## config.mk

```make
export PLATFORM = ihp-sg13g2
export DESIGN_NAME = sdram_access_arbiter_flat
export DESIGN_NICKNAME = d
export VERILOG_FILES = /design/src/rtl/sdram_access_arbiter_pkg.sv /design/src/rtl/sdram_access_arbiter_if.sv /design/src/rtl/sdram_access_arbiter_spi_addr_seq.sv /design/src/rtl/sdram_access_arbiter.sv /design/src/flat_wrapper.sv
export SDC_FILE = /design/constraint.sdc
export NUM_CORES = 1
export LEC_CHECK = 0
export ABC_CLOCK_PERIOD_IN_PS = 1350
export BUFFER_PORTS_ARGS = -buffer_cell sg13g2_buf_2
export CELL_PAD_IN_SITES_DETAIL_PLACEMENT = 0
export CELL_PAD_IN_SITES_GLOBAL_PLACEMENT = 1
export CORE_MARGIN = 18
export CORE_UTILIZATION = 43
export DETAILED_ROUTE_END_ITERATION = 8
export PLACE_DENSITY_LB_ADDON = 0.1
export SLEW_MARGIN = 20
export SYNTH_ARGS = -nofsm -noshare
export SYNTH_HDL_FRONTEND = slang
export SYNTH_SLANG_ARGS = --single-unit
```

## constraint.sdc

```tcl
create_clock -name clock -period 1.35 [get_ports clock]
set_input_delay 0.0675 -clock clock [delete_from_list [all_inputs] [get_ports clock]]
set_output_delay 0.0675 -clock clock [all_outputs]
set_load 0.03 [all_outputs]
```

## src/rtl/sdram_access_arbiter_pkg.sv

```systemverilog
// Shared types and defaults for the SDRAM access arbiter: widths, FSM state
// encoding and the grant identifier used for round-robin fairness.
package sdram_arb_pkg;

    localparam int ADDR_W_DEF = 24;
    localparam int DATA_W_DEF = 16;

    typedef enum logic [1:0] {
        IDLE    = 2'd0,
        DRV_ACC = 2'd1,
        SPI_ACC = 2'd2
    } arb_state_e;

    typedef enum logic {
        DRV = 1'b0,
        SPI = 1'b1
    } grant_e;

endpackage

```

## src/rtl/sdram_access_arbiter_if.sv

```systemverilog
// Request/acknowledge bus between the arbiter (master) and the SDRAM
// controller (slave). req is a level held until the one-cycle ack.
interface sdram_access_arbiter_if #(
    parameter int ADDR_W = 24,
    parameter int DATA_W = 16
);
    logic              req;
    logic              we;
    logic [ADDR_W-1:0] addr;
    logic [DATA_W-1:0] wdata;
    logic              ack;
    logic [DATA_W-1:0] rdata;

    modport master (
        output req, we, addr, wdata,
        input  ack, rdata
    );

    modport slave (
        input  req, we, addr, wdata,
        output ack, rdata
    );
endinterface

```

## src/rtl/sdram_access_arbiter_spi_addr_seq.sv

```systemverilog
// SPI side of the arbiter: assembles the word address from byte loads,
// auto-increments it and holds the single-entry SPI request queue.
module spi_addr_seq
    import sdram_arb_pkg::*;
#(
    parameter int ADDR_W = ADDR_W_DEF,
    parameter int DATA_W = DATA_W_DEF
) (
    input  logic              clock,
    input  logic              reset,
    input  logic              load_address_spi,
    input  logic [7:0]        spi_serpar_reg,
    input  logic              rd_pulse,
    input  logic              wr_pulse,
    input  logic [DATA_W-1:0] wr_data,
    input  logic              spi_inflight,
    input  logic              spi_done,
    output logic [ADDR_W-1:0] spi_addr,
    output logic              spi_pend,
    output logic              spi_pend_we,
    output logic [DATA_W-1:0] spi_pend_wdata,
    output logic              spi_overrun
);

    logic [ADDR_W-1:0] addr_q, addr_d;
    logic [1:0]        cnt_q, cnt_d;
    logic              pend_q, pend_d;
    logic              pend_we_q, pend_we_d;
    logic [DATA_W-1:0] pend_wdata_q, pend_wdata_d;
    logic              overrun_q, overrun_d;
    logic              refetch_q, refetch_d;
    logic              addr_inc;
    logic              third_load;

    assign third_load = load_address_spi && (cnt_q == 2'd2);

    always_comb begin
        addr_d       = addr_q;
        cnt_d        = cnt_q;
        pend_d       = pend_q;
        pend_we_d    = pend_we_q;
        pend_wdata_d = pend_wdata_q;
        overrun_d    = overrun_q;
        refetch_d    = refetch_q;
        addr_inc     = 1'b0;

        if (load_address_spi) begin
            cnt_d = (cnt_q == 2'd2) ? 2'd0 : cnt_q + 2'd1;
        end

        // A read re-armed during its own flight is re-queued on completion.
        if (spi_done) begin
            pend_d    = refetch_q;
            pend_we_d = 1'b0;
            refetch_d = 1'b0;
            addr_inc  = pend_we_q;
        end

        if (wr_pulse) begin
            if (pend_q) begin
                overrun_d = 1'b1;
            end else begin
                pend_d       = 1'b1;
                pend_we_d    = 1'b1;
                pend_wdata_d = wr_data;
                if (rd_pulse) overrun_d = 1'b1;
            end
        end else if (rd_pulse) begin
            if (pend_q) begin
                overrun_d = 1'b1;
            end else begin
                pend_d    = 1'b1;
                pend_we_d = 1'b0;
                addr_inc  = 1'b1;
            end
        end else if (third_load) begin
            if (!pend_q) begin
                pend_d    = 1'b1;
                pend_we_d = 1'b0;
            end else if (!pend_we_q && spi_inflight) begin
                // A queued read latches the new address at grant anyway;
                // only an in-flight read needs to be repeated.
                if (spi_done) pend_d = 1'b1;
                else          refetch_d = 1'b1;
            end
        end

        if (load_address_spi) begin
            addr_d = {addr_q[ADDR_W-9:0], spi_serpar_reg};
        end else if (addr_inc) begin
            addr_d = addr_q + ADDR_W'(1);
        end
    end

    always_ff @(posedge clock) begin
        if (reset) begin
            addr_q       <= '0;
            cnt_q        <= 2'd0;
            pend_q       <= 1'b0;
            pend_we_q    <= 1'b0;
            pend_wdata_q <= '0;
            overrun_q    <= 1'b0;
            refetch_q    <= 1'b0;
        end else begin
            addr_q       <= addr_d;
            cnt_q        <= cnt_d;
            pend_q       <= pend_d;
            pend_we_q    <= pend_we_d;
            pend_wdata_q <= pend_wdata_d;
            overrun_q    <= overrun_d;
            refetch_q    <= refetch_d;
        end
    end

    assign spi_addr       = addr_q;
    assign spi_pend       = pend_q;
    assign spi_pend_we    = pend_we_q;
    assign spi_pend_wdata = pend_wdata_q;
    assign spi_overrun    = overrun_q;

endmodule

```

## src/rtl/sdram_access_arbiter.sv

```systemverilog
// Shares one SDRAM controller port between the SPI path and the disk
// datapath; SPI is guaranteed to wait behind at most one drive access.
module sdram_access_arbiter
    import sdram_arb_pkg::*;
#(
    parameter int ADDR_W = ADDR_W_DEF,
    parameter int DATA_W = DATA_W_DEF
) (
    input  logic                 clock,
    input  logic                 reset,
    input  logic                 load_address_spi,
    input  logic [7:0]           spi_serpar_reg,
    input  logic                 dram_read_enbl_spi,
    input  logic                 dram_write_enbl_spi,
    input  logic [DATA_W-1:0]    dram_writedata_spi,
    output logic [DATA_W-1:0]    dram_readdata,
    input  logic                 drv_req,
    input  logic                 drv_we,
    input  logic [ADDR_W-1:0]    drv_addr,
    input  logic [DATA_W-1:0]    drv_wdata,
    output logic                 drv_ack,
    output logic [DATA_W-1:0]    drv_rdata,
    sdram_access_arbiter_if.master mem,
    output logic                 spi_busy,
    output logic                 spi_overrun
);

    arb_state_e        state_q;
    grant_e            last_grant_q;
    logic              mem_req_q;
    logic              mem_we_q;
    logic [ADDR_W-1:0] mem_addr_q;
    logic [DATA_W-1:0] mem_wdata_q;
    logic              drv_ack_q;
    logic [DATA_W-1:0] drv_rdata_q;
    logic [DATA_W-1:0] dram_readdata_q;

    logic [ADDR_W-1:0] spi_addr;
    logic              spi_pend;
    logic              spi_pend_we;
    logic [DATA_W-1:0] spi_pend_wdata;
    logic              spi_done;
    logic              drv_eligible;

    assign spi_done = (state_q == SPI_ACC) && mem.ack;
    // drv_req is still high during its own ack cycle; don't re-grant it then.
    assign drv_eligible = drv_req && !drv_ack_q;

    spi_addr_seq #(
        .ADDR_W(ADDR_W),
        .DATA_W(DATA_W)
    ) u_spi_addr_seq (
        .clock            (clock),
        .reset            (reset),
        .load_address_spi (load_address_spi),
        .spi_serpar_reg   (spi_serpar_reg),
        .rd_pulse         (dram_read_enbl_spi),
        .wr_pulse         (dram_write_enbl_spi),
        .wr_data          (dram_writedata_spi),
        .spi_inflight     (state_q == SPI_ACC),
        .spi_done         (spi_done),
        .spi_addr         (spi_addr),
        .spi_pend         (spi_pend),
        .spi_pend_we      (spi_pend_we),
        .spi_pend_wdata   (spi_pend_wdata),
        .spi_overrun      (spi_overrun)
    );

    always_ff @(posedge clock) begin
        if (reset) begin
            state_q         <= IDLE;
            last_grant_q    <= DRV;
            mem_req_q       <= 1'b0;
            mem_we_q        <= 1'b0;
            mem_addr_q      <= '0;
            mem_wdata_q     <= '0;
            drv_ack_q       <= 1'b0;
            drv_rdata_q     <= '0;
            dram_readdata_q <= '0;
        end else begin
            drv_ack_q <= 1'b0;
            unique case (state_q)
                IDLE: begin
                    if (spi_pend && (last_grant_q == DRV || !drv_eligible)) begin
                        mem_addr_q   <= spi_addr;
                        mem_we_q     <= spi_pend_we;
                        mem_wdata_q  <= spi_pend_wdata;
                        mem_req_q    <= 1'b1;
                        last_grant_q <= SPI;
                        state_q      <= SPI_ACC;
                    end else if (drv_eligible) begin
                        mem_addr_q   <= drv_addr;
                        mem_we_q     <= drv_we;
                        mem_wdata_q  <= drv_wdata;
                        mem_req_q    <= 1'b1;
                        last_grant_q <= DRV;
                        state_q      <= DRV_ACC;
                    end
                end
                DRV_ACC: begin
                    if (mem.ack) begin
                        mem_req_q <= 1'b0;
                        drv_ack_q <= 1'b1;
                        if (!mem_we_q) drv_rdata_q <= mem.rdata;
                        state_q   <= IDLE;
                    end
                end
                SPI_ACC: begin
                    if (mem.ack) begin
                        mem_req_q <= 1'b0;
                        if (!mem_we_q) dram_readdata_q <= mem.rdata;
                        state_q   <= IDLE;
                    end
                end
                default: state_q <= IDLE;
            endcase
        end
    end

    assign mem.req       = mem_req_q;
    assign mem.we        = mem_we_q;
    assign mem.addr      = mem_addr_q;
    assign mem.wdata     = mem_wdata_q;
    assign drv_ack       = drv_ack_q;
    assign drv_rdata     = drv_rdata_q;
    assign dram_readdata = dram_readdata_q;
    assign spi_busy      = spi_pend | (state_q == SPI_ACC);

endmodule

```

## src/flat_wrapper.sv

```systemverilog
// flat-port wrapper written by rule: the top's interface ports become plain ports
module sdram_access_arbiter_flat import sdram_arb_pkg::*;
#(
    parameter int ADDR_W = ADDR_W_DEF,
    parameter int DATA_W = DATA_W_DEF
)
  (clock, reset, load_address_spi, spi_serpar_reg, dram_read_enbl_spi, dram_write_enbl_spi, dram_writedata_spi, dram_readdata, drv_req, drv_we, drv_addr, drv_wdata, drv_ack, drv_rdata, spi_busy, spi_overrun, mem_req, mem_we, mem_addr, mem_wdata, mem_ack, mem_rdata);
  sdram_access_arbiter_if #(.ADDR_W(ADDR_W), .DATA_W(DATA_W)) mem_i ();
  input  logic clock;
  input  logic reset;
  input  logic load_address_spi;
  input  logic [7:0] spi_serpar_reg;
  input  logic dram_read_enbl_spi;
  input  logic dram_write_enbl_spi;
  input  logic [DATA_W-1:0] dram_writedata_spi;
  output logic [DATA_W-1:0] dram_readdata;
  input  logic drv_req;
  input  logic drv_we;
  input  logic [ADDR_W-1:0] drv_addr;
  input  logic [DATA_W-1:0] drv_wdata;
  output logic drv_ack;
  output logic [DATA_W-1:0] drv_rdata;
  output logic spi_busy;
  output logic spi_overrun;
  output wire logic [$bits(mem_i.req)-1:0] mem_req;
  output wire logic [$bits(mem_i.we)-1:0] mem_we;
  output wire logic [$bits(mem_i.addr)-1:0] mem_addr;
  output wire logic [$bits(mem_i.wdata)-1:0] mem_wdata;
  input wire logic [$bits(mem_i.ack)-1:0] mem_ack;
  input wire logic [$bits(mem_i.rdata)-1:0] mem_rdata;
  assign mem_req = mem_i.req;
  assign mem_we = mem_i.we;
  assign mem_addr = mem_i.addr;
  assign mem_wdata = mem_i.wdata;
  assign mem_i.ack = mem_ack;
  assign mem_i.rdata = mem_rdata;
  sdram_access_arbiter #(.ADDR_W(ADDR_W), .DATA_W(DATA_W)) u_core (.clock(clock), .reset(reset), .load_address_spi(load_address_spi), .spi_serpar_reg(spi_serpar_reg), .dram_read_enbl_spi(dram_read_enbl_spi), .dram_write_enbl_spi(dram_write_enbl_spi), .dram_writedata_spi(dram_writedata_spi), .dram_readdata(dram_readdata), .drv_req(drv_req), .drv_we(drv_we), .drv_addr(drv_addr), .drv_wdata(drv_wdata), .drv_ack(drv_ack), .drv_rdata(drv_rdata), .mem(mem_i), .spi_busy(spi_busy), .spi_overrun(spi_overrun));
endmodule
```

==> results of run 1 <==
[cell families (layout without fill, tap and decap cells)]
group           count (synthesis)  after routing  synth area share
compound gates                106            106            0.0861
xor+xnor                       18             18            0.0225
buf+inv                        78            403            0.0597
flops                         124            124             0.523
mux                            44             44            0.0687
other cells                     1            124          0.000625
simple gates                  335            335             0.239
[final timing paths]
path / start / end / depth (start not counted)
max: u_core.u_spi_addr_seq.spi_addr[11]$_SDFFE_PP0P_ / u_core.u_spi_addr_seq.spi_addr[19]$_SDFFE_PP0P_ / 5
min: drv_we / u_core.mem.we$_SDFFE_PP0P_ / 4
max reg2reg: u_core.u_spi_addr_seq.spi_addr[11]$_SDFFE_PP0P_ / u_core.u_spi_addr_seq.spi_addr[19]$_SDFFE_PP0P_ / 5
min reg2reg: u_core.dram_readdata[12]$_SDFFE_PP0P_ / u_core.dram_readdata[12]$_SDFFE_PP0P_ / 2
[sequential cells by signal (all words and copies together), names as in the netlist, 2 cells and up]
register,count
u_core.u_spi_addr_seq.spi_addr,24
u_core.state_q,2
u_core.dram_readdata,16
u_core.mem.wdata,16
u_core.drv_rdata,16
u_core.u_spi_addr_seq.cnt_q,2
u_core.mem.addr,24
u_core.u_spi_addr_seq.spi_pend_wdata,16
[through the flow]
step	total power, mW	util
global route	12.3	0.639
detailed placement	6.82	0.529
finish	11.8	0.639
floorplan	6.33	-
global placement	6.80	0.529
CTS	11.9	0.639
[report_power, final]
group	internal [mW]	switching, mW
clock network	3.51	1.40
registers	5.36	0.121
logic	0.651	0.799
[cell usage after synthesis, types with 2 or more instances]
| cell | count | area, sq um |
|---|---|---|
| sg13g2_a21o_1 | 5 | 63.5 |
| sg13g2_a21oi_1 | 74 | 671 |
| sg13g2_a221oi_1 | 3 | 43.5 |
| sg13g2_a22oi_1 | 2 | 21.7 |
| sg13g2_and2_1 | 4 | 36.3 |
| sg13g2_and3_1 | 4 | 50.8 |
| sg13g2_buf_1 | 39 | 283 |
| sg13g2_buf_2 | 16 | 145 |
| sg13g2_buf_8 | 5 | 118 |
| sg13g2_dfrbpq_1 | 124 | 6070 |
| sg13g2_inv_1 | 16 | 87.1 |
| sg13g2_mux2_1 | 44 | 798 |
| sg13g2_nand2_1 | 117 | 849 |
| sg13g2_nand2b_1 | 2 | 18.1 |
| sg13g2_nand3_1 | 14 | 127 |
| sg13g2_nand3b_1 | 3 | 38.1 |
| sg13g2_nand4_1 | 9 | 98.0 |
| sg13g2_nor2_1 | 97 | 704 |
| sg13g2_nor2b_1 | 6 | 54.4 |
| sg13g2_nor3_1 | 53 | 481 |
| sg13g2_nor4_1 | 8 | 87.1 |
| sg13g2_o21ai_1 | 22 | 200 |
| sg13g2_or2_1 | 3 | 27.2 |
| sg13g2_or3_1 | 5 | 63.5 |
| sg13g2_or4_1 | 3 | 43.5 |
| sg13g2_xnor2_1 | 17 | 247 |
[cell usage in the layout (no fill, tap or decap), types with 8 or more instances in the layout]
cell type	Yosys	final
sg13g2_a21oi_1	74	74
sg13g2_buf_1	39	70
sg13g2_buf_16	1	16
sg13g2_buf_2	16	175
sg13g2_buf_8	5	36
sg13g2_dfrbpq_1	124	124
sg13g2_dlygate4sd3_1	0	85
sg13g2_inv_1	16	20
sg13g2_mux2_1	44	44
sg13g2_nand2_1	117	117
sg13g2_nand3_1	14	14
sg13g2_nand4_1	9	9
sg13g2_nor2_1	97	97
sg13g2_nor3_1	53	53
sg13g2_nor4_1	8	8
sg13g2_o21ai_1	22	22
sg13g2_tiehi	1	124
sg13g2_xnor2_1	17	17
[cell type report]
cell class	instances	area (sq um)
Timing Repair Buffer	334	3570
Tie cell	124	900
Clock inverter	4	21.8
Fill cell	1320	9610
Sequential cell	124	6070
Inverter	16	87.1
Clock buffer	49	1500
Multi-Input combinational cell	503	4840
[worst max-delay path, stage by stage (launching register included)]
cell and delay (ns):
sg13g2_dfrbpq_1 0.24, sg13g2_and3_1 0.16, sg13g2_nand4_1 0.29, sg13g2_or3_1 0.20
sg13g2_a21o_1 0.12, sg13g2_a221oi_1 0.12
[per-layer routing]
metal | wire (um) | share of wire
Metal2 | 14100 | 0.52
Metal3 | 12900 | 0.47
Metal5 | 0 | 0
Metal4 | 291 | 0.011
[timing repair]
action / in CTS / in global routing
setup endpoints to repair: 0 / 1
endpoints found under the hold margin: 102 / 0
hold buffers: 85 / 0
setup buffers: 0 / 0
resized for setup: 0 / 1
==> summary.md, run 1 <==
| Metric | Value |
|---|---|
| Outcome | `complete, but fails checks` |
| Failing checks | `fanout limit` |
| Detailed-route wire length per cell | `23.6 um` |
| Max_slew headroom | `0.879` |
| Number of antenna-violating nets in the routed design | `0` |
| Pleak | `731 nW` |
| Placed standard-cell area | `14100 sq um` |
| Maximum VDD drop | `34.2 mV` |
| Overall via count from detail_route | `5847` |
| Number of global-route vias before repair | `6288` |
| Total of buffers placed on input and output ports | `164` |
| Wire length of the first global-routing pass | `41600 um` |
| Hold violation count in the final report | `0` |
| Global route total overflow | `0` |
| Number of DRC violations after detailed routing | `0` |
| Die area | `40100 sq um` |
| Metal3 track utilization from global routing | `0.156` |
| Setup repair after global routing missed its margin | `false` |
| Max Slew Vio Count | `0` |
| GRT Total Usage | `0.0905` |
| Well-Tap Cells | `0` |
| Detailed-route vias per instance | `5.07` |
| Critical Path End Type | `register` |
| Number of distinct standard cells referenced by the synthesized netlist | `37` |
| Pins over their fanout limit | `1` |
| Overall die height | `200 um` |
| Post-route worst setup slack | `0.0777 ns` |
| Final setup fails | `0` |
| Clock sink count | `124` |
| Antenna violations before repair | `0` |
| Top Ports | `165` |
| Reg2reg setup slack | `0.08 ns` |
| DP HPWL | `21000 um` |
| Kind of path behind the tightest hold check | `in2reg` |
| Post-route cell area | `17000 sq um` |
| Period utilisation layout | `0.942` |
| Sequential-to-total area share from yosys stat | `0.523` |
| Top achievable clock speed | `0.786 GHz` |
| Count of placed standard cells in the final layout, fillers left out | `1154` |
| Post-synthesis instance total | `706` |
| Largest net degree at the start of global routing | `17` |
| Number of clock buffers inserted by TritonCTS | `49` |
| Layout overhead on the synthesized area | `46.3%` |
| Total Negative Setup Slacks | `0 ns` |
| # nets final | `1240` |
| Final routed wirelength across all metal layers | `27300 um` |
| Worst hold slack after final layout | `0.0127 ns` |
| Synthesis Warnings | `1` |
| Power per cell area | `697 nW/um^2` |
| Clock transition at the registers of the reported paths | `0.03 ns` |
| Metal4 routing resource usage after global routing | `0` |
| Metal2 GRT Util | `0.211` |
| Clock tree from TritonCTS | `built` |
| Register bit count reported by yosys | `124` |
| First-pass iteration count of the detailed router | `6` |
| Layer with the highest usage | `Metal2` |
| Max Cap Viol | `0` |
| Gpl congestion | `0.559` |
| Clock Root Buffer | `sg13g2_buf_8` |
| Die X-Extent | `200 um` |
| Worst-Skew Late Latency | `0.37 ns` |
| Starting DRC count in detailed routing | `220` |
| H-Tree Level Count | `5` |
| Critical path startpoint category | `register` |
| Average size of a mapped cell | `16.5 sq um` |
| Number of core rows | `43` |
| Top flip-flop cell by instance count after synthesis | `sg13g2_dfrbpq_1` |
| Initial core utilization | `0.437` |
| Post-layout min period | `1.27 ns` |
| Setup Slack @ Placement | `0.108 ns` |
| Clock skew after layout | `0.00465 ns` |
| Number of instances in the placed design | `1016` |
| Core area | `26600 sq um` |
| Data required time of the worst path | `1.58 ns` |
| Total inserted antenna cells | `0` |
| Largest fanout of any net on the critical path | `6` |
| Transition time of the tightest slew-check pin | `0.303 ns` |
| Synthesized cell area | `11600 sq um` |
| Worst setup path category | `reg2reg` |
| Fraction of layout cells with a size suffix above 1 | `0.204` |
| Data arrival time of the worst path | `1.50 ns` |
| Buffer depth of the longest clock path | `3` |
(Power assumes the default switching activity.)
==> inputs of run 2 (changes only) <==
- ABC_CLOCK_PERIOD_IN_PS: 1350 -> 1400
- clock period: 1.35 -> 1.4 ns (I/O delays scaled with it)
==> run 2 against run 1 <==
The flow still finishes with violations (fanout limit); count of clock-buffer cells in the layout did not move; sequential power fell by 3%; register-to-register slack improved by 0.03 ns; sequential share of layout area rose by 0.057 points; clock skew rose by 0.00062 ns; largest power group unchanged.
==> summary.md, run 2 (synthesized netlist as in run 1, its figures left out) <==
| Metric | Value |
|---|---|
| Transition time of the tightest slew-check pin | `0.285 ns (was 0.303 ns)` |
| Initial core utilization | `0.437 (unchanged)` |
| Die X-Extent | `200 um (unchanged)` |
| # nets final | `1241 (was 1240)` |
| Detailed-route vias per instance | `5.09 (was 5.07)` |
| Data required time of the worst path | `1.62 ns (was 1.58 ns)` |
| Max Slew Vio Count | `0 (unchanged)` |
| Max Cap Viol | `0 (unchanged)` |
| Clock Root Buffer | `sg13g2_buf_8 (unchanged)` |
| Number of clock buffers inserted by TritonCTS | `49 (unchanged)` |
| Commonest non-fill, non-tap cell in the layout | `sg13g2_buf_2 (unchanged)` |
| Worst-Skew Late Latency | `0.37 ns (about the same)` |
| Wire length of the first global-routing pass | `42300 um (was 41600 um)` |
| Pleak | `727 nW (was 731 nW)` |
| Final total power | `11.4 mW (was 11.8 mW)` |
| GRT Total Usage | `0.0917 (was 0.0905)` |
| Clock tree from TritonCTS | `built (unchanged)` |
| First-pass iteration count of the detailed router | `4 (was 6)` |
| Number of antenna-violating nets in the routed design | `0 (unchanged)` |
| Post-layout min period | `1.29 ns (was 1.27 ns)` |
| Hold violation count in the final report | `0 (unchanged)` |
| Total inserted antenna cells | `0 (unchanged)` |
| Top achievable clock speed | `0.773 GHz (was 0.786 GHz)` |
| Setup repair after global routing missed its margin | `false (unchanged)` |
| Kind of path behind the tightest hold check | `in2reg (unchanged)` |
| Post-route cell area | `17000 sq um (about the same)` |
| Max_slew headroom | `0.887 (was 0.879)` |
| Period utilisation layout | `0.924 (was 0.942)` |
| Hold path startpoint | `drv_addr[16] (was drv_we)` |
| Total of buffers placed on input and output ports | `164 (unchanged)` |
| Pins over their fanout limit | `1 (unchanged)` |
| Die area | `40100 sq um (unchanged)` |
| Clock sink count | `124 (unchanged)` |
| Overall via count from detail_route | `5879 (was 5847)` |
| Clock transition at the registers of the reported paths | `0.02 ns (was 0.03 ns)` |
| Overall die height | `200 um (unchanged)` |
| Layout overhead on the synthesized area | `46.1% (was 46.3%)` |
| Commonest non-fill, non-tap cells in the layout | `sg13g2_buf_2 (178), sg13g2_dfrbpq_1 (124), sg13g2_tiehi (124) (was sg13g2_buf_2 (175), sg13g2_dfrbpq_1 (124), sg13g2_tiehi (124))` |
| H-Tree Level Count | `5 (unchanged)` |
| Total Negative Setup Slacks | `0 ns (unchanged)` |
| Outcome | `complete, but fails checks (unchanged)` |
| Gpl congestion | `0.563 (was 0.559)` |
| Placed standard-cell area | `14100 sq um (about the same)` |
| Launching point of the worst reg2reg path | `u_core.u_spi_addr_seq.spi_addr[3]$_SDFFE_PP0P_ (was u_core.u_spi_addr_seq.spi_addr[11]$_SDFFE_PP0P_)` |
| Clock skew after layout | `0.00528 ns (was 0.00465 ns)` |
| Largest fanout of any net on the critical path | `5 (was 6)` |
| Data arrival time of the worst path | `1.52 ns (was 1.50 ns)` |
| Number of global-route vias before repair | `6423 (was 6288)` |
| Worst setup path category | `reg2reg (unchanged)` |
| Power per cell area | `673 nW/um^2 (was 697 nW/um^2)` |
| Detailed-route wire length per cell | `23.5 um (was 23.6 um)` |
| Number of core rows | `43 (unchanged)` |
| Failing checks | `fanout limit (unchanged)` |
| Largest net degree at the start of global routing | `17 (unchanged)` |
| Final setup fails | `0 (unchanged)` |
| Starting DRC count in detailed routing | `202 (was 220)` |
| Buffer depth of the longest clock path | `3 (unchanged)` |
| Worst setup path startpoint | `u_core.u_spi_addr_seq.spi_addr[3]$_SDFFE_PP0P_ (was u_core.u_spi_addr_seq.spi_addr[11]$_SDFFE_PP0P_)` |
| Critical Path End Type | `register (unchanged)` |
| Maximum VDD drop | `9.87 mV (was 34.2 mV)` |
| Core area | `26600 sq um (unchanged)` |
| Global route total overflow | `0 (unchanged)` |
| DP HPWL | `21100 um (was 21000 um)` |
| Antenna violations before repair | `0 (unchanged)` |
| Final routed wirelength across all metal layers | `27100 um (was 27300 um)` |
| Critical path startpoint category | `register (unchanged)` |
| Well-Tap Cells | `0 (unchanged)` |
| Top Ports | `165 (unchanged)` |
| Number of DRC violations after detailed routing | `0 (unchanged)` |
| Fraction of layout cells with a size suffix above 1 | `0.206 (was 0.204)` |
## run 2: repair_timing
action	4_1_cts	5_1_grt
setup buffers	0	2
hold buffers	82	0
setup endpoints to repair	0	10
gates resized for setup	0	2
hold endpoints to repair	99	0
## run 2: worst max-delay path: stages (launching register included)
cell	delay (ns)
sg13g2_dfrbpq_1	0.24
sg13g2_and3_1	0.19
sg13g2_nand4_1	0.28
sg13g2_or3_1	0.20
sg13g2_a21o_1	0.12
sg13g2_a221oi_1	0.12
## run 2: stage by stage
step,utilization,hold slack [ns],instances,setup slack [ns]
6_report,0.638,0.0151,1155,0.106
5_1_grt,0.638,0.0139,1155,0.00925
4_1_cts,0.637,0.00231,1153,0.0801
3_5_place_dp,0.529,0.250,1018,0.0892
3_3_place_gp,0.529,0.244,1018,0.131
2_1_floorplan,-,0.176,829,0.241
## run 2: final cells by class
cell class	instances	area [sq um]
Multi-Input combinational cell	503	4840
Sequential cell	124	6070
Inverter	16	87.1
Fill cell	1369	9630
Clock inverter	4	21.8
Clock buffer	49	1500
Tie cell	124	900
Timing Repair Buffer	335	3540
## run 2: final timing paths
path	end	slack [ns]	cells after the start
worst max-delay path	u_core.u_spi_addr_seq.spi_addr[19]$_SDFFE_PP0P_	0.11	5
worst min-delay path	u_core.mem.addr[16]$_SDFFE_PP0P_	0.02	4
worst max register to register	u_core.u_spi_addr_seq.spi_addr[19]$_SDFFE_PP0P_	0.11	5
worst min register to register	u_core.u_spi_addr_seq.spi_pend_wdata[1]$_SDFFE_PP0P_	0.29	2
## run 2: power breakdown
group	internal, mW	total [mW]	switching, mW
Clock	3.39	4.75	1.36
Combinational	0.618	1.38	0.764
Sequential	5.17	5.29	0.118
## run 2: routing by layer
metal | part of all wire | GRT usage | routed length [um]
Metal2 | 0.51 | 0.210 | 13800
Metal3 | 0.48 | 0.161 | 13100
Metal4 | 0.0099 | 0 | 269
Metal5 | 0 | 0 | 0
==> inputs of run 3 (changes only) <==
- ABC_AREA: not set -> 1
- CORE_UTILIZATION: 43 -> 42
==> run 3 against run 2 <==
The flow finishes with violations (fanout limit, setup timing); synthesized cell count grew 3.3%; power grew 2.9%; design area shrank 0.57%; critical path type unchanged; combinational power grew 13%.
==> summary.md, run 3 <==
| Metric | Value |
|---|---|
| Outcome | `complete, but fails checks (unchanged)` |
| Failing checks | `fanout limit, setup timing (was fanout limit)` |
| Commonest non-fill, non-tap cell in the layout | `sg13g2_buf_2 (unchanged)` |
| Well-Tap Cells | `0 (unchanged)` |
| Register bit count reported by yosys | `124 (unchanged)` |
| Largest cells by area after synthesis | `sg13g2_dfrbpq_1 (55%), sg13g2_a21oi_1 (14%), sg13g2_o21ai_1 (9.0%), sg13g2_nand2_1 (6.7%), sg13g2_inv_1 (4.4%) (was sg13g2_dfrbpq_1 (52%), sg13g2_nand2_1 (7.3%), sg13g2_mux2_1 (6.9%), sg13g2_nor2_1 (6.1%), sg13g2_a21oi_1 (5.8%))` |
| First-pass iteration count of the detailed router | `4 (unchanged)` |
| H-Tree Level Count | `5 (unchanged)` |
| Post-layout min period | `1.50 ns (was 1.29 ns)` |
| Number of core rows | `42 (was 43)` |
| GRT Total Usage | `0.0950 (was 0.0917)` |
| Critical Path End Type | `register (unchanged)` |
| Hold violation count in the final report | `0 (unchanged)` |
| Global route total overflow | `0 (unchanged)` |
| Power per cell area | `696 nW/um^2 (was 673 nW/um^2)` |
| Placed standard-cell area | `13800 sq um (was 14100 sq um)` |
| Commonest non-fill, non-tap cells in the layout | `sg13g2_buf_2 (172), sg13g2_a21oi_1 (171), sg13g2_tiehi (124) (was sg13g2_buf_2 (178), sg13g2_dfrbpq_1 (124), sg13g2_tiehi (124))` |
| Total inserted antenna cells | `0 (unchanged)` |
| Launching point of the worst reg2reg path | `u_core.u_spi_addr_seq.spi_addr[1]$_SDFFE_PP0P_ (was u_core.u_spi_addr_seq.spi_addr[3]$_SDFFE_PP0P_)` |
| Metal3 track utilization from global routing | `0.144 (was 0.161)` |
| Kind of path behind the tightest hold check | `in2reg (unchanged)` |
| Share of Yosys cell area claimed by the top area cell type | `0.548 (was 0.523)` |
| Worst setup path startpoint | `u_core.u_spi_addr_seq.spi_addr[1]$_SDFFE_PP0P_ (was u_core.u_spi_addr_seq.spi_addr[3]$_SDFFE_PP0P_)` |
| Clock tree from TritonCTS | `built (unchanged)` |
| Max Slew Vio Count | `0 (unchanged)` |
| Period utilisation layout | `1.07 (was 0.924)` |
| Reg2reg setup slack | `-0.10 ns (was 0.11 ns)` |
| Data arrival time of the worst path | `1.74 ns (was 1.52 ns)` |
| Number of cells on the worst reg-to-reg path | `13 (was 5)` |
| Cells on Worst Hold Path | `5 (was 4)` |
| Largest net degree at the start of global routing | `17 (unchanged)` |
| Worst-Skew Late Latency | `0.37 ns (about the same)` |
| Overall die height | `199 um (was 200 um)` |
| Layout overhead on the synthesized area | `52.1% (was 46.1%)` |
| Most instantiated library cell after synthesis | `sg13g2_a21oi_1 (was sg13g2_dfrbpq_1)` |
| Max Cap Viol | `0 (unchanged)` |
| Metal2 GRT Util | `0.247 (was 0.210)` |
| Post-route cell area | `16900 sq um (was 17000 sq um)` |
| Top flip-flop cell by instance count after synthesis | `sg13g2_dfrbpq_1 (unchanged)` |
| Detailed-route vias per instance | `5.24 (was 5.09)` |
| Total of buffers placed on input and output ports | `164 (unchanged)` |
| Metal4 wire length | `722 um (was 269 um)` |
| Maximum VDD drop | `11.4 mV (was 9.87 mV)` |
| Metal3 WL post-DR | `11700 um (was 13100 um)` |
| Worst setup path category | `reg2reg (unchanged)` |
| Number of distinct standard cells referenced by the synthesized netlist | `26 (was 37)` |
| Clock Root Buffer | `sg13g2_buf_8 (unchanged)` |
| Final setup fails | `8 (was 0)` |
| Metal4 routing resource usage after global routing | `0.000787 (was 0)` |
| Overall via count from detail_route | `6326 (was 5879)` |
| Sequential-to-total area share from yosys stat | `0.548 (was 0.523)` |
| Layer with the highest usage | `Metal2 (unchanged)` |
| Number of DRC violations after detailed routing | `0 (unchanged)` |
| Detailed-route wire length per cell | `23.1 um (was 23.5 um)` |
| Total Negative Setup Slacks | `-0.626 ns (was 0 ns)` |
| Synthesized cell area | `11100 sq um (was 11600 sq um)` |
| Library cell with the largest summed area after synthesis | `sg13g2_dfrbpq_1 (unchanged)` |
| Commonest cells post-synth | `sg13g2_a21oi_1 (171), sg13g2_dfrbpq_1 (124), sg13g2_o21ai_1 (110) (was sg13g2_dfrbpq_1 (124), sg13g2_nand2_1 (117), sg13g2_nor2_1 (97))` |
| Initial core utilization | `0.431 (was 0.437)` |
| Starting DRC count in detailed routing | `259 (was 202)` |
| Final routed wirelength across all metal layers | `27900 um (was 27100 um)` |
| Setup repair after global routing missed its margin | `true (was false)` |
| Clock skew after layout | `0.00731 ns (was 0.00528 ns)` |
| Wire length the detailed router placed on Metal2 | `15400 um (was 13800 um)` |
| Number of antenna-violating nets in the routed design | `0 (unchanged)` |
| Largest fanout of any net on the critical path | `4 (was 5)` |
| Core area | `25800 sq um (was 26600 sq um)` |
| Number of clock buffers inserted by TritonCTS | `49 (unchanged)` |
| Post-synthesis instance total | `729 (was 706)` |
| Data required time of the worst path | `1.64 ns (was 1.62 ns)` |
| # nets final | `1293 (was 1241)` |
| Wire length of the first global-routing pass | `43600 um (was 42300 um)` |
| Die area | `39400 sq um (was 40100 sq um)` |
| Pins over their fanout limit | `1 (unchanged)` |
| Synthesis Warnings | `1 (unchanged)` |
| Transition time of the tightest slew-check pin | `0.360 ns (was 0.285 ns)` |
| Pleak | `676 nW (was 727 nW)` |
| Number of global-route vias before repair | `6596 (was 6423)` |
| Die X-Extent | `199 um (was 200 um)` |
| Clock sink count | `124 (unchanged)` |
| Critical path startpoint category | `register (unchanged)` |
| Average size of a mapped cell | `15.2 sq um (was 16.5 sq um)` |
| Gpl congestion | `0.515 (was 0.563)` |
| Top Ports | `165 (unchanged)` |
| DP HPWL | `21000 um (was 21100 um)` |
| Hold path startpoint | `dram_write_enbl_spi (was drv_addr[16])` |
| Fraction of layout cells with a size suffix above 1 | `0.207 (was 0.206)` |
| Post-route worst setup slack | `-0.104 ns (was 0.106 ns)` |
| Buffer depth of the longest clock path | `3 (unchanged)` |
| Antenna violations before repair | `0 (unchanged)` |
| Max_slew headroom | `0.856 (was 0.887)` |
| Top achievable clock speed | `0.665 GHz (was 0.773 GHz)` |
| Clock transition at the registers of the reported paths | `0.02 ns (about the same)` |
run 3: cells by family after synthesis:
kind of cell    synth area share
flops                      0.548
buf+inv                   0.0846
other cells             0.000654
simple gates               0.113
compound gates             0.249
xor+xnor                 0.00523
run 3: worst paths after layout:
kind	endpoint
max reg2reg	u_core.u_spi_addr_seq.spi_addr[19]$_SDFFE_PP0P_
max	u_core.u_spi_addr_seq.spi_addr[19]$_SDFFE_PP0P_
min	u_core.u_spi_addr_seq.spi_overrun$_SDFFE_PP0P_
min reg2reg	u_core.u_spi_addr_seq.refetch_q$_SDFF_PP0_
run 3: repair_timing:
action                                  CTS  global route
endpoints found under the hold margin   106             0
pin swaps                                 1             6
endpoints found under the setup margin    9            21
hold buffers                             87             0
resized for setup                         2             8
setup buffers                            12             3
run 3: routing by layer:
layer | part of all wire | vias to the layer above
Metal5 | 0 | -
Metal4 | 0.026 | 0
Metal2 | 0.55 | 2797
Metal1 | - | 3393
Metal3 | 0.42 | 136
run 3: area by class of cell:
| type | count | area, sq um |
|---|---|---|
| fillers | 1323 | 8880 |
| clock buffers | 50 | 1510 |
| repair buffers | 357 | 3760 |
| clock inverters | 4 | 21.8 |
| tie cells | 124 | 900 |
| multi-input cells | 456 | 4080 |
| flip-flops and latches | 124 | 6080 |
| inverters | 93 | 517 |
run 3: metrics by stage:
| stage | total power [mW] | instances | setup WS, ns | util | hold WS, ns |
|---|---|---|---|---|---|
| after CTS | 11.8 | 1213 | -0.113 | 0.656 | 0.0416 |
| after floorplan | 6.26 | 852 | -0.113 | - | 0.170 |
| after detailed placement | 6.86 | 1060 | -0.122 | 0.537 | 0.230 |
| after global placement | 6.83 | 1060 | -0.0857 | 0.537 | 0.229 |
| after global routing | 12.2 | 1208 | -0.311 | 0.655 | 0.0556 |
| final | 11.7 | 1208 | -0.104 | 0.655 | 0.0499 |
run 3: power by group:
part           switching [mW]  total, mW  internal, mW
logic                   0.954       1.56         0.607
clock network            1.35       4.74          3.40
registers               0.146       5.44          5.29
run 3: critical path, stage by stage (launching register included):
cell	delay (ns)
sg13g2_dfrbpq_2	0.18
sg13g2_nand2_2	0.06
sg13g2_nor3_2	0.10
sg13g2_nand4_1	0.16
sg13g2_nor3_2	0.11
sg13g2_nand4_1	0.17
sg13g2_nor3_2	0.18
sg13g2_buf_1	0.12
sg13g2_nand2_2	0.06
sg13g2_inv_2	0.03
sg13g2_nand2b_1	0.05
sg13g2_nand3_1	0.04
sg13g2_nand2_1	0.05
sg13g2_a21oi_1	0.07
